**src/rtl/aes_enc_ctrl_if.sv**
```systemverilog
// Handshake and datapath-control bundle between the AES round sequencer and its surroundings.
// master is the sequencer side; slave is the block-source / key-unit / datapath side.
interface aes_enc_ctrl_if #(
  parameter int RND_W = 4
);
  logic             in_valid;
  logic             in_ready;
  logic             abort;
  logic             key_valid;
  logic             key_ack;
  logic [RND_W-1:0] rnd_idx;
  logic             en;
  logic             full_enc;
  logic             zero_rnd;
  logic             final_rnd;
  logic             out_valid;
  logic             out_ready;
  logic             busy;

  modport master (
    input  in_valid, abort, key_valid, out_ready,
    output in_ready, key_ack, rnd_idx, en, full_enc, zero_rnd, final_rnd,
           out_valid, busy
  );

  modport slave (
    output in_valid, abort, key_valid, out_ready,
    input  in_ready, key_ack, rnd_idx, en, full_enc, zero_rnd, final_rnd,
           out_valid, busy
  );
endinterface

```
**src/rtl/aes_enc_ctrl.sv**
```systemverilog
// Round sequencer for the iterative AES-128 encryption datapath: drives en/full_enc/zero_rnd/
// final_rnd per round, fetches round keys by index and hands off the ciphertext with valid/ready.
module aes_enc_ctrl #(
  parameter int NUM_ROUNDS = 10,
  parameter int ROUND_LAT  = 3,
  parameter int RND_W      = 4
) (
  input logic            clk,
  input logic            nrst,
  aes_enc_ctrl_if.master bus
);

  localparam int                CYC_W    = (ROUND_LAT > 1) ? $clog2(ROUND_LAT) : 1;
  localparam logic [RND_W-1:0]  LAST_RND = RND_W'(NUM_ROUNDS);
  localparam logic [CYC_W-1:0]  LAST_CYC = CYC_W'(ROUND_LAT - 1);

  typedef enum logic [2:0] {
    IDLE,
    R0,
    KWAIT,
    RUN,
    DONE
  } state_e;

  state_e           state_q, state_d;
  logic [CYC_W-1:0] cyc_q, cyc_d;
  logic [RND_W-1:0] rnd_idx_q, rnd_idx_d;
  logic             en_q, en_d;
  logic             full_enc_q, full_enc_d;
  logic             zero_rnd_q, zero_rnd_d;
  logic             final_rnd_q, final_rnd_d;
  logic             key_ack_q, key_ack_d;
  logic             out_valid_q, out_valid_d;
  logic             busy_q, busy_d;

  logic             cyc_last;
  logic [RND_W-1:0] rnd_nxt;
  logic             advance;

  assign cyc_last = (cyc_q == LAST_CYC);
  assign rnd_nxt  = rnd_idx_q + RND_W'(1);

  always_comb begin
    state_d     = state_q;
    cyc_d       = cyc_q;
    rnd_idx_d   = rnd_idx_q;
    en_d        = 1'b0;
    full_enc_d  = 1'b0;
    zero_rnd_d  = 1'b0;
    final_rnd_d = 1'b0;
    key_ack_d   = 1'b0;
    out_valid_d = 1'b0;
    busy_d      = 1'b1;
    advance     = 1'b0;

    case (state_q)
      IDLE: begin
        busy_d = 1'b0;
        if (bus.in_valid) begin
          state_d    = R0;
          cyc_d      = '0;
          rnd_idx_d  = '0;
          en_d       = 1'b1;
          full_enc_d = 1'b1;
          zero_rnd_d = 1'b1;
          busy_d     = 1'b1;
        end
      end

      R0: begin
        if (!cyc_last) begin
          cyc_d      = cyc_q + CYC_W'(1);
          en_d       = 1'b1;
          full_enc_d = 1'b1;
          zero_rnd_d = 1'b1;
        end else begin
          advance = 1'b1;
        end
      end

      KWAIT: begin
        if (bus.key_valid) begin
          state_d     = RUN;
          cyc_d       = '0;
          en_d        = 1'b1;
          key_ack_d   = 1'b1;
          final_rnd_d = (rnd_idx_q == LAST_RND);
        end
      end

      RUN: begin
        if (!cyc_last) begin
          cyc_d       = cyc_q + CYC_W'(1);
          en_d        = 1'b1;
          final_rnd_d = (rnd_idx_q == LAST_RND);
        end else if (rnd_idx_q == LAST_RND) begin
          state_d     = DONE;
          cyc_d       = '0;
          out_valid_d = 1'b1;
        end else begin
          advance = 1'b1;
        end
      end

      DONE: begin
        if (bus.out_ready) begin
          state_d   = IDLE;
          rnd_idx_d = '0;
          busy_d    = 1'b0;
        end else begin
          out_valid_d = 1'b1;
        end
      end

      default: begin
        state_d   = IDLE;
        cyc_d     = '0;
        rnd_idx_d = '0;
        busy_d    = 1'b0;
      end
    endcase

    // Key for the next round is sampled in the last cycle of the current one so a ready key costs no stall.
    if (advance) begin
      rnd_idx_d = rnd_nxt;
      cyc_d     = '0;
      if (bus.key_valid) begin
        state_d     = RUN;
        en_d        = 1'b1;
        key_ack_d   = 1'b1;
        final_rnd_d = (rnd_nxt == LAST_RND);
      end else begin
        state_d = KWAIT;
      end
    end

    if (bus.abort) begin
      state_d     = IDLE;
      cyc_d       = '0;
      rnd_idx_d   = '0;
      en_d        = 1'b0;
      full_enc_d  = 1'b0;
      zero_rnd_d  = 1'b0;
      final_rnd_d = 1'b0;
      key_ack_d   = 1'b0;
      out_valid_d = 1'b0;
      busy_d      = 1'b0;
    end
  end

  always_ff @(posedge clk or negedge nrst) begin
    if (!nrst) begin
      state_q     <= IDLE;
      cyc_q       <= '0;
      rnd_idx_q   <= '0;
      en_q        <= 1'b0;
      full_enc_q  <= 1'b0;
      zero_rnd_q  <= 1'b0;
      final_rnd_q <= 1'b0;
      key_ack_q   <= 1'b0;
      out_valid_q <= 1'b0;
      busy_q      <= 1'b0;
    end else begin
      state_q     <= state_d;
      cyc_q       <= cyc_d;
      rnd_idx_q   <= rnd_idx_d;
      en_q        <= en_d;
      full_enc_q  <= full_enc_d;
      zero_rnd_q  <= zero_rnd_d;
      final_rnd_q <= final_rnd_d;
      key_ack_q   <= key_ack_d;
      out_valid_q <= out_valid_d;
      busy_q      <= busy_d;
    end
  end

  assign bus.in_ready  = (state_q == IDLE);
  assign bus.key_ack   = key_ack_q;
  assign bus.rnd_idx   = rnd_idx_q;
  assign bus.en        = en_q;
  assign bus.full_enc  = full_enc_q;
  assign bus.zero_rnd  = zero_rnd_q;
  assign bus.final_rnd = final_rnd_q;
  assign bus.out_valid = out_valid_q;
  assign bus.busy      = busy_q;

endmodule

```
**src/flat_wrapper.sv**
```systemverilog
// flat-port wrapper written by rule: the top's interface ports become plain ports
module aes_enc_ctrl_flat 
#(
  parameter int NUM_ROUNDS = 10,
  parameter int ROUND_LAT  = 3,
  parameter int RND_W      = 4
)
  (clk, nrst, bus_in_valid, bus_abort, bus_key_valid, bus_out_ready, bus_in_ready, bus_key_ack, bus_rnd_idx, bus_en, bus_full_enc, bus_zero_rnd, bus_final_rnd, bus_out_valid, bus_busy);
  aes_enc_ctrl_if #(.RND_W(RND_W)) bus_i ();
  input logic clk;
  input logic nrst;
  input wire logic [$bits(bus_i.in_valid)-1:0] bus_in_valid;
  input wire logic [$bits(bus_i.abort)-1:0] bus_abort;
  input wire logic [$bits(bus_i.key_valid)-1:0] bus_key_valid;
  input wire logic [$bits(bus_i.out_ready)-1:0] bus_out_ready;
  output wire logic [$bits(bus_i.in_ready)-1:0] bus_in_ready;
  output wire logic [$bits(bus_i.key_ack)-1:0] bus_key_ack;
  output wire logic [$bits(bus_i.rnd_idx)-1:0] bus_rnd_idx;
  output wire logic [$bits(bus_i.en)-1:0] bus_en;
  output wire logic [$bits(bus_i.full_enc)-1:0] bus_full_enc;
  output wire logic [$bits(bus_i.zero_rnd)-1:0] bus_zero_rnd;
  output wire logic [$bits(bus_i.final_rnd)-1:0] bus_final_rnd;
  output wire logic [$bits(bus_i.out_valid)-1:0] bus_out_valid;
  output wire logic [$bits(bus_i.busy)-1:0] bus_busy;
  assign bus_i.in_valid = bus_in_valid;
  assign bus_i.abort = bus_abort;
  assign bus_i.key_valid = bus_key_valid;
  assign bus_i.out_ready = bus_out_ready;
  assign bus_in_ready = bus_i.in_ready;
  assign bus_key_ack = bus_i.key_ack;
  assign bus_rnd_idx = bus_i.rnd_idx;
  assign bus_en = bus_i.en;
  assign bus_full_enc = bus_i.full_enc;
  assign bus_zero_rnd = bus_i.zero_rnd;
  assign bus_final_rnd = bus_i.final_rnd;
  assign bus_out_valid = bus_i.out_valid;
  assign bus_busy = bus_i.busy;
  aes_enc_ctrl #(.NUM_ROUNDS(NUM_ROUNDS), .ROUND_LAT(ROUND_LAT), .RND_W(RND_W)) u_core (.clk(clk), .nrst(nrst), .bus(bus_i));
endmodule
```
**config.mk**
```make
export PLATFORM = asap7
export DESIGN_NAME = aes_enc_ctrl_flat
export DESIGN_NICKNAME = d
export VERILOG_FILES = /design/src/rtl/aes_enc_ctrl_if.sv /design/src/rtl/aes_enc_ctrl.sv /design/src/flat_wrapper.sv
export SDC_FILE = /design/constraint.sdc
export NUM_CORES = 1
export LEC_CHECK = 0
export BUFFER_PORTS_ARGS = -buffer_cell BUFx2_ASAP7_75t_R
export CORE_ASPECT_RATIO = 1.4
export CORE_MARGIN = 3
export CORE_UTILIZATION = 30
export CORNER = WC
export CTS_CLUSTER_DIAMETER = 30
export CTS_CLUSTER_SIZE = 24
export DETAILED_ROUTE_END_ITERATION = 8
export PLACE_DENSITY = 0.5
export SLEW_MARGIN = 20
export SYNTH_ARGS = -nofsm -noshare
export SYNTH_HDL_FRONTEND = slang
export SYNTH_SLANG_ARGS = --single-unit
export TNS_END_PERCENT = 20
```
**constraint.sdc**
```tcl
# times in ps, capacitances in fF
create_clock -name clk -period 345 [get_ports clk]
set_input_delay 69 -clock clk [delete_from_list [all_inputs] [get_ports clk]]
set_output_delay 69 -clock clk [all_outputs]
set_load 1 [all_outputs]
```
==> impl_metrics.ini, run 1 <==
[outcome]
status = finished with violations
violations = negative setup slack

[critical_path]
rrSetupSlack_ps = -34
ff2ff_path_depth = 6
crit_type = reg2reg
timing.rr.end = u_core.bus.out_valid$_DFF_PN0_
endpoint_kind = flop
crit_arrival_ps = 417
critPathLaunchType = flop
crit_fanout = 4
cp.required_ps = 383
reg2reg_from = u_core.bus.rnd_idx[0]$_DFFE_PN0P_

[floorplan]
die_area_um2 = 158
io-pin-count = 18
rows = 27
die_w_um = 11.5
initial_core_util_pct = 32.2
die_h_um = 13.7
coreArea_um2 = 39.8

[clock_tree]
clk_pin_slew_ps = 44
clock_latency_ps = 65
hold_buffers = 0
htree_levels = 1
cts_tree = built
clk_root_buffer_cell = BUFx2
cts_sinks = 15
cts_buffers = 3
clockBufferDepth = 2

[global_routing]
grt_max_degree = 16
first_global_vias = 990
grt_pass1_wl_um = 461
grt_use_total_pct = 2.31
grt.overflow.total = 0

[synth]
mappedNetlistArea_um2 = 12.8
async_flop_share_pct = 100
ys_ff_latch = 15
synthCells = 97
yosysTopAreaCellShare_pct = 44.5
yosys_warnings = 1
yosysTopAreaCell = DFFASRHQNx1
syn_area_per_cell_um2 = 0.132
seq_area_frac_synth_pct = 44.5
synthFlopType = DFFASRHQNx1
synth_common_cells = 15 x DFFASRHQNx1, 15 x INVx1, 10 x AO21x1
post_synth_main_area_contributors = DFFASRHQNx1 44%, AO21x1 6.8%, AND3x1 6.2%
yosysUniqueCellTypes = 25

[sta]
fin_ws_ps = -34.3
max_slew.worst_pin.slew_ps = 103
timing.final.crit_share_pct = 110
max_freq_mhz = 2640
min_period_ps = 379
relSlewSlack_pct = 67.9
setup_viol = 12
finalHoldViolCount = 0
finalClockSkew_ps = 5.54
slew_viol_final = 0
rsz0062_at_grt = yes
whs_ps = 4.53

[power_and_ir_drop]
p_switching_uw = 45.7
p_int_uw = 85.1
seq_power_share_pct = 30.6
pwr-share-clk_pct = 22.6
fin_total_pwr_uw = 131
max-vdd-ir-drop_v = 0.00461
combPwrFrac_pct = 46.8
p_per_area_nw_per_um2 = 7180
p_leak_nw = 212
swShare_pct = 34.9

[final_layout]
fin_nets = 157
diodes = 0
layout-drive-gt1-share_pct = 42.7
syn_to_final_growth_pct = 42.8
fin_util_pct = 45.9

[route]
drc = 0
drtAntennaViolNets = 0
drt-initial-drc-count = 13
routed-via-count = 1075
totalWireLength_um = 300
viasPerCell = 5.27
firstDrtPassIters = 4
routedWlPerCell_um = 1.47

[min_path]
hold_path.class = in2async

[place]
gp_congestion = 0.497
hpwl_um = 255
port_buffers = 17

[flow_run]
drv_cap = 0
==> cell type report <==
type,instances,area [um^2]
Tie cell,15,0.656
Multi-Input combinational cell,59,5.82
Clock buffer,4,0.423
Tap cell,54,1.57
Timing Repair Buffer,40,3.25
Fill cell,203,21.5
Sequential cell,15,5.69
Inverter,17,0.846
==> flip-flops by register name, summed over array words and instances (netlist names) <==
signal	count
u_core.bus.rnd_idx	4
u_core.bus.final_rnd	1
u_core.bus.zero_rnd	1
u_core.bus.en	1
u_core.bus.key_ack	1
u_core.state_q	3
u_core.bus.out_valid	1
u_core.bus.busy	1
u_core.cyc_q	2
==> cell families after synthesis <==
logic type,after synthesis,share of synthesized area (%)
other,1,0.342
AOI/OAI and AO/OA,26,22.0
and+or+nand+nor,33,23.4
DFF,15,44.5
buffers and inverters,22,9.81
==> per-stage QoR <==
| step | std cells | setup TNS [ps] | setup WS, ps | area [um^2] |
|---|---|---|---|---|
| 2_1_floorplan | 111 | -221 | -42.1 | 13.4 |
| 3_3_place_gp | 199 | -198 | -32.6 | 17.5 |
| 3_5_place_dp | 199 | -205 | -34.8 | 17.5 |
| 4_1_cts | 203 | -192 | -36.2 | 18.1 |
| 5_1_grt | 204 | -330 | -48.4 | 18.3 |
| 6_report | 204 | -188 | -34.3 | 18.3 |
==> routing by layer <==
metal	part of all wire, %	global-route usage (%)	routed length (um)
M3	52	4.80	155
M2	35	4.31	104
M5	3.3	0.987	10
M6	0	0	0
M7	0	0	0
M4	10	1.07	30
==> worst max-delay path by stage <==
stage / end / from / cells after the start / slack (ps)
global route: u_core.bus.out_valid$_DFF_PN0_ / u_core.bus.rnd_idx[0]$_DFFE_PN0P_ / 6 / -48
finish: u_core.bus.out_valid$_DFF_PN0_ / u_core.bus.rnd_idx[0]$_DFFE_PN0P_ / 6 / -34
floorplan: u_core.bus.rnd_idx[2]$_DFFE_PN0P_ / u_core.bus.rnd_idx[0]$_DFFE_PN0P_ / 6 / -42
CTS: u_core.bus.out_valid$_DFF_PN0_ / u_core.bus.rnd_idx[0]$_DFFE_PN0P_ / 6 / -36
detailed placement: u_core.bus.rnd_idx[3]$_DFFE_PN0P_ / u_core.bus.rnd_idx[0]$_DFFE_PN0P_ / 5 / -35
global placement: u_core.bus.rnd_idx[3]$_DFFE_PN0P_ / u_core.bus.rnd_idx[0]$_DFFE_PN0P_ / 5 / -33
==> what timing repair did <==
item                       CTS  global route
pin swaps                    6             0
setup buffers                0             1
cloned                       0             0
resized for setup            8             5
setup endpoints to repair   11            15
==> layout by cell type, fill, tap and decap left out, drive strengths merged, types with 3 or more instances in the layout <==
master / netlist / layout
TIEHI: 1 / 15
NAND2: 6 / 6
DFFASRHQN: 15 / 15
AND2: 4 / 4
AO221: 3 / 3
AO21: 10 / 10
AND4: 3 / 3
AND3: 10 / 10
BUF: 5 / 44
NOR2: 5 / 5
OA21: 5 / 5
INV: 17 / 17
==> worst max-delay path: stages (launching register included) <==
cell,delay (ps)
DFFASRHQNx1,114
INVx5,16
OR5x1,90
BUFx3,41
NOR2x1,15
AND4x1,48
AO21x1,28
==> power by group through the flow <==
stage | combinational, mW | sequential (mW) | clock, mW
after floorplan | 0.0411 | 0.0404 | 0
after global routing | 0.0649 | 0.0405 | 0.0312
after detailed placement | 0.0592 | 0.0410 | 0
after global placement | 0.0589 | 0.0411 | 0
final | 0.0613 | 0.0401 | 0.0297
after CTS | 0.0606 | 0.0401 | 0.0301
No activity file was read; power rests on OpenSTA's default activity.
==> run 2, diff against run 1 <==
--- a/config.mk
+++ b/config.mk
@@ -6,13 +6,13 @@
 export NUM_CORES = 1
 export LEC_CHECK = 0
 export BUFFER_PORTS_ARGS = -buffer_cell BUFx2_ASAP7_75t_R
-export CORE_ASPECT_RATIO = 1.4
 export CORE_MARGIN = 3
 export CORE_UTILIZATION = 30
 export CORNER = WC
 export CTS_CLUSTER_DIAMETER = 30
 export CTS_CLUSTER_SIZE = 24
 export DETAILED_ROUTE_END_ITERATION = 8
+export GPL_TIMING_DRIVEN = 0
 export PLACE_DENSITY = 0.5
 export SLEW_MARGIN = 20
 export SYNTH_ARGS = -nofsm -noshare
==> run 2 against run 1 <==
  * Count of clock-buffer cells in the layout unchanged
  * Final cell count down 7.4%
  * Sequential share of layout area is 1.2 points higher
  * Critical path type unchanged
  * Worst hold slack gained 1.6 ps
  * Non-clock buffer count shrank 7
  * Largest cell class unchanged
  * Clock skew down 0.41 ps
  * Via count decreased by 2.2%
  * Highest routed layer unchanged
  * Final area is 3.7% lower
  * The flow still finishes with violations (negative setup slack)
  * Setup slack got worse by 7.6 ps
==> impl_metrics.ini, run 2 (same netlist as run 1, synthesis figures left out) <==
[power_and_ir_drop]
combPwrFrac_pct = 50.5
pwr-share-clk_pct = 17.6
seq_power_share_pct = 31.9
fin_total_pwr_uw = 126
p_int_uw = 79.5
p_switching_uw = 46.3
max-vdd-ir-drop_v = 0.00182
swShare_pct = 36.7
p_per_area_nw_per_um2 = 7170
p_leak_nw = 196

[clock_tree]
clk_pin_slew_ps = 43
hold_buffers = 0
htree_levels = 1
clockBufferDepth = 2
clk_root_buffer_cell = BUFx2
clock_latency_ps = 64
cts_buffers = 3
cts_sinks = 15
cts_tree = built

[floorplan]
die_area_um2 = 157
die_w_um = 12.5
rows = 23
io-pin-count = 18
die_h_um = 12.5
initial_core_util_pct = 31.8
coreArea_um2 = 40.2

[critical_path]
path_depth = 5
path_cells = BUFx6f > OR5x1 > AND3x4 > OA211x2 > AO221x1
critPathBufInv = 1
crit_type = reg2reg
crit_slowest_cell = DFFASRHQNx1
max_stage_delay_ps = 99
critPathLaunchType = flop
cp.required_ps = 408
ff2ff_path_depth = 5
crit_fanout = 6
rrSetupSlack_ps = -42
crit_family = simple AND/OR/NAND/NOR gates
endpoint_kind = flop
crit_arrival_ps = 450

[sta]
max_slew.worst_pin.slew_ps = 101
setup_viol = 14
max_freq_mhz = 2580
rsz0062_at_grt = yes
timing.final.crit_share_pct = 112
finalHoldViolCount = 0
slew_viol_final = 0
fin_setup_tns_ps = -341
fin_ws_ps = -42.0
finalClockSkew_ps = 5.13
min_period_ps = 387
relSlewSlack_pct = 68.4

[global_routing]
grt_pass1_wl_um = 478
grt_use_total_pct = 2.41
grt.overflow.total = 0
grt_max_degree = 16
first_global_vias = 983

[outcome]
violations = negative setup slack
status = finished with violations

[place]
place_inst = 174
gp_congestion = 0.467
hpwl_um = 231
port_buffers = 17

[route]
drt-initial-drc-count = 16
m3_length_um = 151
routedWlPerCell_um = 1.60
routed-via-count = 1051
firstDrtPassIters = 4
wl_m2_um = 111
totalWireLength_um = 302
viasPerCell = 5.56
top_layer = M5
dr_wl_m4_um = 26
drtAntennaViolNets = 0
drc = 0

[final_layout]
mostFrequentLayoutCell = BUFx2
fin_nets = 150
fin_cells = 189
diodes = 0
nFillCells = 242
layout-drive-gt1-share_pct = 42.7
fin_util_pct = 43.7
largest_reg_flops = 4
most-common-layout-cells = 30 x BUFx2, 15 x DFFASRHQNx1, 15 x TIEHIx1
syn_to_final_growth_pct = 37.5

[min_path]
hold_path.class = in2async

[flow_run]
drv_cap = 0
[run 2: final cells by class]
class                           count  area (um^2)  area share [%]
Tap cell                           46         1.34            7.63
Tie cell                           15        0.656            3.73
Clock buffer                        4        0.292            1.66
Buffer                              5        0.525            2.99
Inverter                           17        0.860            4.89
Timing Repair Buffer               28         2.22            12.6
Multi-Input combinational cell     59         6.01            34.2
Sequential cell                    15         5.69            32.3
[run 2: path summary, 6_finish.rpt]
kind	start	end
max	u_core.state_q[1]$_DFFE_PN0P_	u_core.bus.rnd_idx[2]$_DFFE_PN0P_
min	nrst	u_core.bus.key_ack$_DFF_PN0_
max reg2reg	u_core.state_q[1]$_DFFE_PN0P_	u_core.bus.rnd_idx[2]$_DFFE_PN0P_
min reg2reg	u_core.cyc_q[1]$_DFFE_PN0P_	u_core.cyc_q[1]$_DFFE_PN0P_
max in group asynchronous	nrst	u_core.bus.rnd_idx[2]$_DFFE_PN0P_
min in group clk	bus_abort	u_core.bus.final_rnd$_DFF_PN0_
[run 2: repair_timing]
item                       in CTS  in global routing
gates resized for setup         8                  5
setup buffers                   7                  4
pin swaps                       5                  6
setup endpoints to repair      14                 15
[run 2: metrics by stage]
stage	hold slack, ps	setup slack (ps)	instance area [um^2]
final	6.11	-42.0	17.6
after floorplan	40.8	-42.1	13.4
after global routing	3.34	-50.4	17.6
after detailed placement	90.0	-60.8	16.0
after CTS	7.63	-48.9	17.1
after global placement	89.4	-59.0	16.0
[run 2: power by group through the flow]
stage	clock network (mW)	registers, mW	logic, mW
after floorplan	0	0.0404	0.0411
after global placement	0	0.0407	0.0540
after detailed placement	0	0.0409	0.0542
after CTS	0.0230	0.0401	0.0617
after global routing	0.0246	0.0405	0.0672
final	0.0222	0.0402	0.0636
[run 2: routing by layer]
layer	track usage, %	vias to the layer above
M7	0	-
M6	0	0
M5	1.00	0
M4	1.14	15
M3	4.88	49
M2	4.69	580
M1	-	407
